[src/rtl/result_fifo_pkg.sv]
// Shared defaults, pointer/count width derivation and frame FSM encoding for result_fifo.
package result_fifo_pkg;

  localparam int unsigned WIDTH_DEF = 21;
  localparam int unsigned DEPTH_DEF = 8;

  function automatic int unsigned ptr_w(input int unsigned depth);
    return (depth > 1) ? $clog2(depth) : 1;
  endfunction

  // One extra bit so the count can represent DEPTH itself.
  function automatic int unsigned cnt_w(input int unsigned depth);
    return ptr_w(depth) + 1;
  endfunction

  typedef enum logic [1:0] {
    IDLE  = 2'd0,
    FILL  = 2'd1,
    DRAIN = 2'd2
  } frame_state_t;

endpackage

[src/rtl/fifo_mem.sv]
// DEPTH x WIDTH register array, one write port, one registered read port (1-cycle latency).
// No backpressure: callers gate wr_en/rd_en; only the read register is reset.
module fifo_mem
  import result_fifo_pkg::*;
#(
  parameter int unsigned WIDTH = WIDTH_DEF,
  parameter int unsigned DEPTH = DEPTH_DEF,
  localparam int unsigned AW   = ptr_w(DEPTH)
) (
  input  logic             clk,
  input  logic             rst,
  input  logic             wr_en,
  input  logic [AW-1:0]    wr_addr,
  input  logic [WIDTH-1:0] wr_data,
  input  logic             rd_en,
  input  logic [AW-1:0]    rd_addr,
  output logic [WIDTH-1:0] rd_data
);

  logic [WIDTH-1:0] mem [DEPTH];

  always_ff @(posedge clk) begin
    if (wr_en) begin
      mem[wr_addr] <= wr_data;
    end
  end

  // Holds its value between reads so the popped word stays visible downstream.
  always_ff @(posedge clk) begin
    if (rst) begin
      rd_data <= '0;
    end else if (rd_en) begin
      rd_data <= mem[rd_addr];
    end
  end

endmodule

[src/rtl/result_fifo.sv]
// Result FIFO with frame tracking: 1-cycle read latency, registered rd_data/rd_valid.
// Writes to a full FIFO are dropped and flagged in sticky overflow; reads of an empty FIFO are ignored.
module result_fifo
  import result_fifo_pkg::*;
#(
  parameter int unsigned WIDTH = WIDTH_DEF,
  parameter int unsigned DEPTH = DEPTH_DEF,
  localparam int unsigned AW   = ptr_w(DEPTH),
  localparam int unsigned CW   = cnt_w(DEPTH)
) (
  input  logic             clk,
  input  logic             rst,
  input  logic             wr_req,
  input  logic [WIDTH-1:0] wr_data,
  input  logic             done,
  input  logic             rd_req,
  output logic [WIDTH-1:0] rd_data,
  output logic             rd_valid,
  output logic             empty,
  output logic             full,
  output logic [CW-1:0]    count,
  output logic             overflow,
  output logic             frame_done
);

  logic [AW-1:0] wr_ptr;
  logic [AW-1:0] rd_ptr;
  logic          wr_acc;
  logic          rd_acc;
  logic [CW-1:0] count_nxt;
  frame_state_t  state;
  frame_state_t  state_nxt;
  logic          frame_done_nxt;

  assign empty  = (count == '0);
  assign full   = (count == CW'(DEPTH));
  // Full with both requests: the read wins and the write is dropped.
  assign wr_acc = wr_req && !full;
  assign rd_acc = rd_req && !empty;

  always_comb begin
    count_nxt = count;
    if (wr_acc && !rd_acc) begin
      count_nxt = count + 1'b1;
    end else if (!wr_acc && rd_acc) begin
      count_nxt = count - 1'b1;
    end
  end

  fifo_mem #(
    .WIDTH (WIDTH),
    .DEPTH (DEPTH)
  ) u_mem (
    .clk     (clk),
    .rst     (rst),
    .wr_en   (wr_acc),
    .wr_addr (wr_ptr),
    .wr_data (wr_data),
    .rd_en   (rd_acc),
    .rd_addr (rd_ptr),
    .rd_data (rd_data)
  );

  // Pointers wrap naturally because DEPTH is a power of two.
  always_ff @(posedge clk) begin
    if (rst) begin
      wr_ptr   <= '0;
      rd_ptr   <= '0;
      count    <= '0;
      rd_valid <= 1'b0;
      overflow <= 1'b0;
    end else begin
      if (wr_acc) begin
        wr_ptr <= wr_ptr + 1'b1;
      end
      if (rd_acc) begin
        rd_ptr <= rd_ptr + 1'b1;
      end
      count    <= count_nxt;
      rd_valid <= rd_acc;
      if (wr_req && full) begin
        overflow <= 1'b1;
      end
    end
  end

  always_ff @(posedge clk) begin
    if (rst) begin
      state      <= IDLE;
      frame_done <= 1'b0;
    end else begin
      state      <= state_nxt;
      frame_done <= frame_done_nxt;
    end
  end

  // Frame tracking only observes accepts; it never gates data flow.
  always_comb begin
    state_nxt      = state;
    frame_done_nxt = 1'b0;
    unique case (state)
      IDLE: begin
        if (wr_acc) begin
          state_nxt = done ? DRAIN : FILL;
        end else if (done) begin
          frame_done_nxt = 1'b1;
        end
      end
      FILL: begin
        if (done) begin
          state_nxt = DRAIN;
        end
      end
      DRAIN: begin
        if (count_nxt == '0) begin
          state_nxt      = IDLE;
          frame_done_nxt = 1'b1;
        end
      end
      default: begin
        state_nxt = IDLE;
      end
    endcase
  end

endmodule

[config.mk]
export PLATFORM = asap7
export DESIGN_NAME = result_fifo
export DESIGN_NICKNAME = d
export VERILOG_FILES = /design/src/rtl/result_fifo_pkg.sv /design/src/rtl/fifo_mem.sv /design/src/rtl/result_fifo.sv
export SDC_FILE = /design/constraint.sdc
export NUM_CORES = 1
export LEC_CHECK = 0
export ABC_AREA = 0
export BUFFER_PORTS_ARGS = -buffer_cell BUFx2_ASAP7_75t_R
export CAP_MARGIN = 0
export CORE_MARGIN = 2
export CORE_UTILIZATION = 30
export CORNER = BC
export DETAILED_ROUTE_END_ITERATION = 12
export GPL_TIMING_DRIVEN = 0
export HOLD_SLACK_MARGIN = 6.0
export MAX_ROUTING_LAYER = M5
export PLACE_DENSITY_LB_ADDON = 0.2
export SYNTH_ARGS = -nofsm -noshare
export SYNTH_HDL_FRONTEND = slang
export SYNTH_HIERARCHICAL = 1
export SYNTH_MINIMUM_KEEP_SIZE = 0
export SYNTH_SLANG_ARGS = --single-unit
[constraint.sdc]
# times in ps, capacitances in fF
create_clock -name clk -period 250 [get_ports clk]
set_input_delay 37.5 -clock clk [delete_from_list [all_inputs] [get_ports clk]]
set_output_delay 37.5 -clock clk [all_outputs]
set_load 2 [all_outputs]
Yosys cells after proc, flatten, opt, wreduce, memory -nomap -nowiden
Memories as Yosys holds them, arrays and structs flattened. A register that Yosys moved wholly into a read port is not among the register bits.
Cells that the tools add are included.
{ "word_totals": {"register_bits": 15, "latchBits": 0, "ramBits": 168, "romBits": 0, "inputBits": 26, "wordCells": 44, "n_memories": 1} }
{ "mem_list": {"columns": ["name", "words", "word_bits", "read_ports", "rd_ports_with_merged_regs", "write_ports", "line_no", "rtl"], "rows": [
  ["u_mem.mem", 8, 21, 1, 1, 1, "fifo_mem.sv:20", "logic [WIDTH-1:0] mem [DEPTH];"]
]} }
{ "classes": {"addsub": 4, "mul": 0, "div_mod_pow": 0, "order_cmp": 0, "eq_ne": 6, "shifts": 0, "n_mux": 13, "bitwise": 0, "reduce_logical": 13} }
{ "op_table": {"columns": ["cell", "count"], "rows": [
  ["4-bit zero test", 2],
  ["2-bit two-way mux", 4],
  ["4-bit two-way mux", 2],
  ["3-bit by 1-bit adder with 3-bit output (second input constant)", 2],
  ["2-bit inequality test (second input constant)", 3],
  ["2-bit one-hot mux with 3 select lines", 1],
  ["1-bit logical AND", 5],
  ["1-bit two-way mux", 5],
  ["4-bit by 1-bit adder with 4-bit output (second input constant)", 1],
  ["4-bit equality test (second input constant)", 1],
  ["1-bit zero test", 4],
  ["4-bit by 1-bit subtractor with 4-bit output (second input constant)", 1],
  ["3-bit AND reduction", 1],
  ["2-bit by 1-bit equality test with 1-bit output (second input constant)", 1],
  ["2-bit equality test (second input constant)", 1],
  ["2-bit zero test", 1],
  ["1-bit one-hot mux with 2 select lines", 1]
]} }

Longest topological paths before layout
Gate-level depths: netlist (run 1).
{ "logic_depth": {"word_depth": 10, "mapped_depth": 10} }

Modules after synthesis
Netlist (run 1), hierarchy kept.
{ "by_module_without_submodules": {"columns": ["module", "n_inst", "cells_per_inst", "area_each_um2"], "rows": [
  ["fifo_mem", 1, 974, 122.005],
  ["result_fifo", 1, 102, 12.335]
]} }

Least setup slack after synthesis (run 1)
OpenSTA, ideal clock, no wires.
{ "synth_timing": {"path_type": "reg-to-reg", "startpoint": "register count[2]", "endpoint": "memory u_mem/mem[0][0] in the netlist's numbering", "setup_ps": 15.1, "arrival_time_ps": 208.1, "required_time_ps": 234.9, "setup_slack_ps": 26.9, "path_stages_with_launch": 11, "path_buffers": 3, "synth_period_minus_slack_ps": 223.1, "path_cell_list": "DFFHQNx1 -> BUFx6f -> NAND3x1 -> OAI21x1 -> INVx3 -> INVx1 -> OR4x1 -> BUFx2 -> BUFx3 -> NAND2x1 -> OA21x2"} }
{ "synth_between": {"elab_chain_len": 5} }
{ "synth_rtl": {"columns": ["element", "line_no", "rtl"], "rows": [
  ["start: declaration", "result_fifo.sv:21", "output logic [CW-1:0] count,"],
  ["start signal: assignment", "result_fifo.sv:79", "count <= count_nxt;"],
  ["4-bit equality test", "result_fifo.sv:36", "assign full = (count == CW'(DEPTH));"],
  ["1-bit zero test", "result_fifo.sv:38", "assign wr_acc = wr_req && !full;"],
  ["1-bit logical AND", "result_fifo.sv:38", null],
  ["via wr_acc", "result_fifo.sv:28", "logic wr_acc;"],
  ["1-bit two-way mux", "fifo_mem.sv:23", "if (wr_en) begin"],
  ["1-bit two-way mux (implied by the code)", "fifo_mem.sv:24", "mem[wr_addr] <= wr_data;"],
  ["end: declaration", "fifo_mem.sv:20", null]
]} }
The timed path passes the listed nets, and every way through them passes these cells.

Worst setup path after layout (run 1)
{ "layout_timing": {"startpoint": "register count[2]", "endpoint": "memory u_mem/mem[0][15] in the netlist's numbering"} }
The elaborated chain is that of the path after synthesis.

==> results of run 1 <==
==> cells in the final DEF (no fill, tap or decap), drive strengths merged, types with 9 or more instances in the layout <==
cell type    n
AND4         9
NOR2       218
BUF        234
AOI21       24
INV        131
AO222       21
AND3         9
AO21       235
DFFHQN     204
OA21        65
NAND2       45
==> flip-flops by register name (all words and copies together) (netlist names) <==
signal / cells
wr_ptr: 3
frame_done: 1
rd_valid: 1
count: 4
u_mem/rd_data: 21
state: 2
rd_ptr: 3
u_mem/mem: 168
overflow: 1
==> per-stage QoR <==
step           TNS, ps  cell area, um2  util (%)
6_report             0             154      35.1
5_1_grt        -0.0891             154      35.1
4_1_cts              0             153      35.0
3_5_place_dp         0             143      32.6
3_3_place_gp         0             143      32.6
2_1_floorplan        0             134         -
==> worst max-delay path, delay by kind of cell (launching register included) <==
family / cells / cell delay (ps)
buf+inv: 5 / 92
simple gates: 3 / 59
flops: 1 / 37
compound gates: 2 / 35
==> where the power goes <==
| part | leakage, nW | total (mW) | switching, mW | internal, mW |
|---|---|---|---|---|
| clock | 5.60 | 1.12 | 0.465 | 0.652 |
| sequential | 29.6 | 1.95 | 0.221 | 1.73 |
| combinational | 58.8 | 1.13 | 0.492 | 0.635 |
| total | 94.0 | 4.19 | 1.18 | 3.01 |
==> cells by family (layout without fill, tap and decap cells) <==
logic type / Yosys count / in the layout / share of synthesized area, %
buffers and inverters: 211 / 365 / 9.38
AO/OA/AOI/OAI: 355 / 355 / 25.9
flip-flops: 204 / 204 / 44.3
XOR/XNOR: 2 / 2 / 0.250
AND/OR/NAND/NOR: 304 / 304 / 20.1
==> per-layer routing <==
metal / track usage [%] / vias up
M7: - / -
M6: - / 0
M5: 1.28 / 0
M4: 1.29 / 69
M3: 10.8 / 325
M2: 15.1 / 4974
M1: - / 3775
==> timing repair <==
| item | in CTS | in global routing |
|---|---|---|
| hold buffers | 51 | 0 |
| setup buffers | 0 | 3 |
| endpoints found under the setup margin | 0 | 28 |
| endpoints found under the hold margin | 178 | 0 |
==> layout make-up <==
class	instances	share of cell area (%)
Timing Repair Buffer	108	5.20
Sequential cell	204	38.8
Clock buffer	45	4.30
Buffer	81	4.48
Tap cell	154	2.93
Inverter	130	3.72
Clock inverter	1	0.0665
Multi-Input combinational cell	661	40.6
==> worst paths after layout <==
| check | to | depth (start not counted) |
|---|---|---|
| setup / recovery | u_mem/mem[0][15]$_DFFE_PP_ | 10 |
| hold / removal | overflow$_SDFFE_PP0P_ | 4 |
| hold reg to reg | u_mem/mem[6][9]$_DFFE_PP_ | 2 |
| setup reg to reg | u_mem/mem[0][15]$_DFFE_PP_ | 10 |
==> flow_summary.json, run 1 <==
{
  "async_reset_ff_share_pct": 0,
  "synth_area_leaders": "DFFHQNx1 (44%), AO21x1 (15%), NOR2x1 (14%), OA21x2 (4.9%), INVx1 (4.2%)",
  "cts_tree": "built",
  "dp_hpwl_um": 2260,
  "r2r_start": "count[2]$_SDFF_PP0_",
  "io_buffers": 54,
  "yosys_warnings": 33,
  "synth_cell_types": 32,
  "place_congestion": 0.588,
  "synth_top_area_cell": "DFFHQNx1",
  "grt_max_degree": 14,
  "n_antenna_cell": 0,
  "powerDensity_nw_per_um2": 27300,
  "path_clk_slew_ps": 12,
  "hold_viol_final": 0,
  "maxSlewHeadroom_pct": 82.8,
  "synthTopCellsByCount": "AO21x1 (233), NOR2x1 (217), DFFHQNx1 (204)",
  "ys_ff_latch": 204,
  "multi_input_area_um2": 62.3,
  "insertion_delay_ps": 73,
  "routed_via_density": 6.61,
  "post-synth-top-count-cell": "AO21x1",
  "worstPathCellList": "BUFx6f > NAND3x1 > OAI21x1 > INVx3 > INVx1 > OR4x1 > BUFx2 > BUFx3 > NAND2x1 > OA21x2",
  "drt-initial-drc-count": 193,
  "preCtsSetupSlack_ps": 1.70,
  "vias": 9143,
  "coreArea_um2": 438,
  "place_inst": 1284,
  "clock-sinks": 204,
  "hold_class": "in -> reg",
  "dieArea_um2": 633,
  "wl_m4_um": 201,
  "wl_m2_um": 1470,
  "setup_ws_ps": 7.50,
  "ant_nets": 0,
  "syn_inst": 1076,
  "ys_seq_area_share_pct": 44.3,
  "p_leak_nw": 94.0,
  "worst_setup_path_start_kind": "flip-flop",
  "slew_viol_final": 0,
  "dr.pass1.iters": 4,
  "wl_per_cell_um": 2.27,
  "skew_ps": 4.60,
  "r2r_slack_ps": 8,
  "io_pins": 56,
  "clk_path_buf_depth": 3,
  "n_fill_cell": 2139,
  "syn2layout_area_growth_pct": 14.3,
  "rows": 77,
  "cts_resized": 0,
  "syn_nets": 1102,
  "regArea_um2": 59.5,
  "crit_arrival_ps": 307,
  "max_stage_delay_ps": 37,
  "drv_cap": 0,
  "die_h_um": 25.2,
  "synth_top_flop_cell": "DFFHQNx1",
  "min_period_over_period_pct": 97.0,
  "path_class": "reg -> reg",
  "cp_max_fo": 10,
  "whs_ps": 10.9,
  "fmax_ghz": 4.12,
  "start_util_pct": 30.7,
  "min_from": "wr_req",
  "wl_um": 3150,
  "status": "finished, final reports clean",
  "overflow": 0,
  "root_buffer": "BUFx4",
  "crit_path_start": "count[2]$_SDFF_PP0_",
  "endpoint_kind": "flip-flop",
  "dr_wl_m3_um": 1390,
  "netlist.area_leader.share_pct": 44.3,
  "grt_pass1_wl_um": 4760,
  "grt_usage_pct": 7.59,
  "num-nets-final": 1238,
  "syn_area_um2": 134,
  "dr.max_layer_used": "M5",
  "tightest_slew_ps": 55.0,
  "setup_viol": 0,
  "grt_pass1_vias": 8537,
  "drc": 0,
  "crit_path_top_delay_cell": "DFFHQNx1",
  "postSynthAreaPerCell_um2": 0.125,
  "drive_gt1_share_pct": 27.8,
  "peakVddDrop_mv": 5.38,
  "die_w_um": 25.2,
  "cp.required_ps": 315,
  "finalPower_mw": 4.19,
  "min_period_ps": 242,
  "fin_cells": 1384,
  "cts_buffers": 26,
  "htreeDepth": 1
}
(Power assumes the default switching activity.)
==> run 2, diff against run 1 <==
==> constraint.sdc (replaced) <==
# times in ps, capacitances in fF
create_clock -name clk -period 270 [get_ports clk]
set_input_delay 40.5 -clock clk [delete_from_list [all_inputs] [get_ports clk]]
set_output_delay 40.5 -clock clk [all_outputs]
set_load 2 [all_outputs]
==> run 2 against run 1 <==
Compared with the run above: sequential share of layout area up 0.081 points; core utilization decreased by 0.073 points; sequential power is 8% lower; worst hold slack improved by 1.7 ps; critical endpoint is now u_mem/mem[0][4]$_DFFE_PP_.
==> flow_summary.json, run 2 (same netlist as run 1, synthesis figures left out) <==
{
  "root_buffer": "BUFx4",
  "insertion_delay_ps": 73,
  "pwr-share-comb_pct": 26.9,
  "crit_arrival_ps": 312,
  "hold_class": "in -> reg",
  "multi_input_area_um2": 62.3,
  "critPathBufInv": 5,
  "crit_path_top_delay_cell": "DFFHQNx1",
  "drt-initial-drc-count": 176,
  "dp_hpwl_um": 2260,
  "grt_usage_pct": 7.59,
  "cp.required_ps": 333,
  "drv_cap": 0,
  "p_int_mw": 2.79,
  "die_h_um": 25.2,
  "grt_pass1_vias": 8532,
  "layout_common_cells": "AO21x1 (233), NOR2x1 (217), DFFHQNx1 (204)",
  "largest_reg_flops": 168,
  "syn2layout_area_growth_pct": 14.0,
  "maxSlewHeadroom_pct": 82.5,
  "clkPwrFrac_pct": 26.7,
  "cp_top_family": "buffers and inverters",
  "n_antenna_cell": 0,
  "swShare_pct": 28.1,
  "path_class": "reg -> reg",
  "overflow": 0,
  "routed_via_density": 6.63,
  "cp_max_fo": 13,
  "coreArea_um2": 438,
  "wl_m2_um": 1480,
  "rsz0062_at_grt": "no",
  "hold_viol_final": 0,
  "clk_path_buf_depth": 3,
  "slew_viol_final": 0,
  "dr.max_layer_used": "M5",
  "worst_setup_path_start_kind": "flip-flop",
  "fmax_ghz": 4.02,
  "powerDensity_nw_per_um2": 25300,
  "io_pins": 56,
  "tightest_slew_ps": 55.9,
  "path_clk_slew_ps": 11,
  "vias": 9160,
  "cts_tree": "built",
  "drive_gt1_share_pct": 27.6,
  "seqPwrFrac_pct": 46.5,
  "skew_ps": 4.55,
  "htreeDepth": 1,
  "peakVddDrop_mv": 4.99,
  "min_period_over_period_pct": 92.1,
  "clock-sinks": 204,
  "cts_resized": 0,
  "hold_buffers": 51,
  "grt_pass1_wl_um": 4760,
  "dr_wl_m3_um": 1400,
  "preCtsSetupSlack_ps": 21.7,
  "regMostFlops": "u_mem/mem",
  "setup_tns_ps": 0,
  "dieArea_um2": 633,
  "min_period_ps": 249,
  "die_w_um": 25.2,
  "io_buffers": 54,
  "regArea_um2": 59.5,
  "start_util_pct": 30.7,
  "n_fill_cell": 2139,
  "setup_ws_ps": 21.3,
  "endpoint_kind": "flip-flop",
  "layout_commonest_cell": "AO21x1",
  "reg_top3": "u_mem/mem (168), u_mem/rd_data (21), count (4)",
  "place_congestion": 0.588,
  "max_stage_delay_ps": 37,
  "num-nets-final": 1235,
  "postCtsSetupBuffers": 0,
  "grt_max_degree": 14,
  "drc": 0,
  "setup_viol": 0,
  "worstPathCellList": "BUFx6f > NAND3x1 > OAI21x1 > INVx3 > INVx1 > OR4x1 > BUFx2 > BUFx3 > NAND2x1 > OA21x2",
  "wl_um": 3150,
  "dr.pass1.iters": 4,
  "status": "finished, final reports clean",
  "p_leak_nw": 93.7,
  "wl_m4_um": 194,
  "p_sw_mw": 1.09,
  "wl_per_cell_um": 2.28,
  "ant_nets": 0,
  "rows": 77,
  "cts_buffers": 26
}
run 2: power by group through the flow:
stage,Sequential [mW],Combinational [mW],Clock [mW]
2_1_floorplan,1.82,0.891,0
3_3_place_gp,1.84,1.02,0
3_5_place_dp,1.84,1.02,0
4_1_cts,1.80,1.04,1.05
5_1_grt,1.82,1.10,1.09
6_report,1.80,1.04,1.03
run 2: area by class of cell:
cell class | instances | share of cell area [%]
buffer | 81 | 4.49
timing repair buffer | 105 | 5.00
clock buffer | 45 | 4.31
multi-input combinational | 661 | 40.6
sequential | 204 | 38.8
clock inverter | 1 | 0.0666
tap | 154 | 2.93
inverter | 130 | 3.73
run 2: per-stage QoR:
stage               hold slack, ps  util (%)  area (um2)  instances  power, mW
floorplan                     35.2         -         134       1076       2.71
global placement              40.9      32.6         143       1284       2.86
detailed placement            40.7      32.6         143       1284       2.86
CTS                           8.21      35.0         153       1381       3.90
global route                  8.48      35.0         153       1381       4.01
finish                        12.5      35.0         153       1381       3.88
run 2: worst paths after layout:
kind,start,endpoint,slack [ps],cells past startpoint
worst max-delay path,count[2]$_SDFF_PP0_,u_mem/mem[0][4]$_DFFE_PP_,21,10
worst min-delay path,done,frame_done$_SDFF_PP0_,13,4
worst max register to register,count[2]$_SDFF_PP0_,u_mem/mem[0][4]$_DFFE_PP_,21,10
worst min register to register,u_mem/mem[6][9]$_DFFE_PP_,u_mem/mem[6][9]$_DFFE_PP_,47,2
run 2: worst register-to-register path: stages, from the launching register on:
cell	delay [ps]
DFFHQNx1	37
BUFx6f	18
NAND3x1	20
OAI21x1	19
INVx3	23
INVx1	12
OR4x1	29
BUFx2	22
BUFx3	26
NAND2x1	16
OA21x2	17
run 2: metal layers:
metal | GRT usage (%) | vias up
M1 | - | 3769
M2 | 15.1 | 5007
M3 | 10.8 | 319
M4 | 1.29 | 65
M5 | 1.28 | 0
M6 | - | 0
M7 | - | -
==> run 3, diff against run 2 <==
--- a/config.mk
+++ b/config.mk
@@ -11,6 +11,7 @@
 export CORE_MARGIN = 2
 export CORE_UTILIZATION = 30
 export CORNER = BC
+export CTS_BUF_LIST = BUFx16f_ASAP7_75t_R
 export DETAILED_ROUTE_END_ITERATION = 12
 export GPL_TIMING_DRIVEN = 0
 export HOLD_SLACK_MARGIN = 6.0
==> constraint.sdc (replaced) <==
# times in ps, capacitances in fF
create_clock -name clk -period 230 [get_ports clk]
set_input_delay 34.5 -clock clk [delete_from_list [all_inputs] [get_ports clk]]
set_output_delay 34.5 -clock clk [all_outputs]
set_load 2 [all_outputs]
==> run 3 against run 2 <==
Compared with the run above: worst hold slack gained 1.8 ps; non-clock buffer count shrank 23; wire length shrank 2.1%; clock power grew 7%; power grew 14%; cell area shrank 1.6%; critical path type unchanged; critical endpoint is now u_mem/mem[4][1]$_DFFE_PP_; highest routed layer unchanged.
==> flow_summary.json, run 3 (same netlist as run 1, synthesis figures left out) <==
{
  "status": "finished, final reports clean",
  "seqPwrFrac_pct": 47.7,
  "ant_nets": 0,
  "clock-sinks": 204,
  "place_congestion": 0.588,
  "htreeDepth": 1,
  "largest_reg_flops": 168,
  "reg_top3": "u_mem/mem (168), u_mem/rd_data (21), count (4)",
  "setup_tns_ps": 0,
  "dieArea_um2": 633,
  "grt_max_degree": 25,
  "holdPathStages": 3,
  "min_period_over_period_pct": 96.6,
  "die_w_um": 25.2,
  "clkPwrFrac_pct": 24.9,
  "hold_viol_final": 0,
  "p_int_mw": 3.16,
  "n_fill_cell": 2114,
  "endpoint_kind": "flip-flop",
  "cts_buffers": 13,
  "dr.max_layer_used": "M5",
  "dr.pass1.iters": 4,
  "io_pins": 56,
  "clk_path_buf_depth": 3,
  "crit_top_cell": "BUFx6f",
  "grt_pass1_wl_um": 4660,
  "pwr-share-comb_pct": 27.5,
  "n_antenna_cell": 0,
  "wl_m2_um": 1490,
  "preCtsSetupSlack_ps": -18.3,
  "drv_cap": 0,
  "path_class": "reg -> reg",
  "start_util_pct": 30.7,
  "drive_gt1_share_pct": 24.6,
  "vias": 8763,
  "tightest_slew_ps": 53.8,
  "fmax_ghz": 4.50,
  "max_stage_delay_ps": 38,
  "cp_max_fo": 10,
  "layout_commonest_cell": "AO21x1",
  "overflow": 0,
  "wl_um": 3090,
  "regMostFlops": "u_mem/mem",
  "peakVddDrop_mv": 6.61,
  "cp.required_ps": 277,
  "skew_ps": 5.79,
  "rows": 77,
  "io_buffers": 54,
  "fin_cells": 1333,
  "num-nets-final": 1199,
  "dr_wl_m3_um": 1370,
  "drt-initial-drc-count": 189,
  "syn2layout_area_growth_pct": 12.2,
  "grt_pass1_vias": 8169,
  "wl_m4_um": 159,
  "finalPower_mw": 4.43,
  "crit_arrival_ps": 269,
  "worst_setup_path_start_kind": "flip-flop",
  "root_buffer": "BUFx16f",
  "layout_common_cells": "AO21x1 (233), NOR2x1 (217), DFFHQNx1 (204)",
  "grt_usage_pct": 7.44,
  "die_h_um": 25.2,
  "p_sw_mw": 1.27,
  "path_clk_slew_ps": 16,
  "crit_path_top_delay_cell": "DFFHQNx1",
  "setup_ws_ps": 7.82,
  "wl_per_cell_um": 2.31,
  "routed_via_density": 6.57,
  "p_leak_nw": 93.4,
  "slew_viol_final": 0,
  "swShare_pct": 28.6,
  "cts_tree": "built",
  "maxSlewHeadroom_pct": 83.2,
  "reg2reg_depth": 10,
  "min_period_ps": 222,
  "coreArea_um2": 438,
  "powerDensity_nw_per_um2": 29400,
  "setup_viol": 0,
  "rsz0062_at_grt": "yes",
  "worstPathCellList": "BUFx6f > NAND3x1 > OAI21x1 > INVx3 > BUFx6f > AND4x1 > BUFx3 > BUFx4f > NOR2x1 > AO21x1",
  "fin_util_pct": 34.4,
  "place_inst": 1284,
  "dp_hpwl_um": 2260,
  "hold_class": "in -> reg",
  "insertion_delay_ps": 54,
  "drc": 0
}
[run 3: cell count changes in the layout (fill, tap and decap cells not counted), moves of 2 or more]
| cell | change |
|---|---|
| BUFx12 | -3 |
| BUFx6f | +7 |
| INVx3 | +2 |
| INVx2 | +3 |
| BUFx8 | -24 |
| BUFx3 | -4 |
| BUFx4 | -3 |
| BUFx16f | +15 |
| BUFx2 | -41 |
[run 3: final cells by class]
cell class              count  area (um2)  share of cell area [%]
multi-input cells         661        62.3                    41.3
flip-flops and latches    204        59.5                    39.5
plain buffers              81        7.54                    5.00
repair buffers             82        6.08                    4.03
inverters                 130        5.72                    3.79
clock buffers              15        4.81                    3.19
well taps                 154        4.49                    2.98
clock inverters             6       0.365                   0.242
[run 3: power by group through the flow]
stage	clock, mW	sequential (mW)	combinational, mW
3_5_place_dp	0	2.16	1.20
4_1_cts	1.12	2.12	1.22
5_1_grt	1.16	2.13	1.28
3_3_place_gp	0	2.16	1.20
2_1_floorplan	0	2.14	1.05
6_report	1.10	2.11	1.22
[run 3: worst max-delay path, delay by kind of cell, from the launching register on]
kind	cells	cell delay (ps)
buf+inv	5	86
flops	1	38
simple gates	3	54
compound gates	2	31
[run 3: repair_timing]
item	in CTS	in global routing
hold buffers	25	0
hold endpoints to repair	139	0
gates resized for setup	3	23
setup buffers	3	0
pin swaps	1	0
setup endpoints to repair	45	113
[run 3: final timing paths]
kind	startpoint	end	slack (ps)
hold / removal	wr_req	overflow$_SDFFE_PP0P_	14
setup reg to reg	count[2]$_SDFF_PP0_	u_mem/mem[4][1]$_DFFE_PP_	8
hold reg to reg	state[0]$_SDFFE_PP0P_	state[0]$_SDFFE_PP0P_	41
setup / recovery	count[2]$_SDFF_PP0_	u_mem/mem[4][1]$_DFFE_PP_	8
[run 3: metal layers]
| metal | vias up | global-route usage, % |
|---|---|---|
| M3 | 263 | 10.6 |
| M5 | 0 | 1.03 |
| M2 | 4775 | 15.0 |
| M1 | 3685 | - |
| M4 | 40 | 1.13 |
| M6 | 0 | - |
| M7 | - | - |
[run 3: stage by stage]
stage               hold slack (ps)  instance area [um2]
floorplan                      29.2                  134
CTS                            11.8                  150
global route                   13.4                  151
finish                         14.4                  151
detailed placement             40.7                  143
global placement               40.9                  143
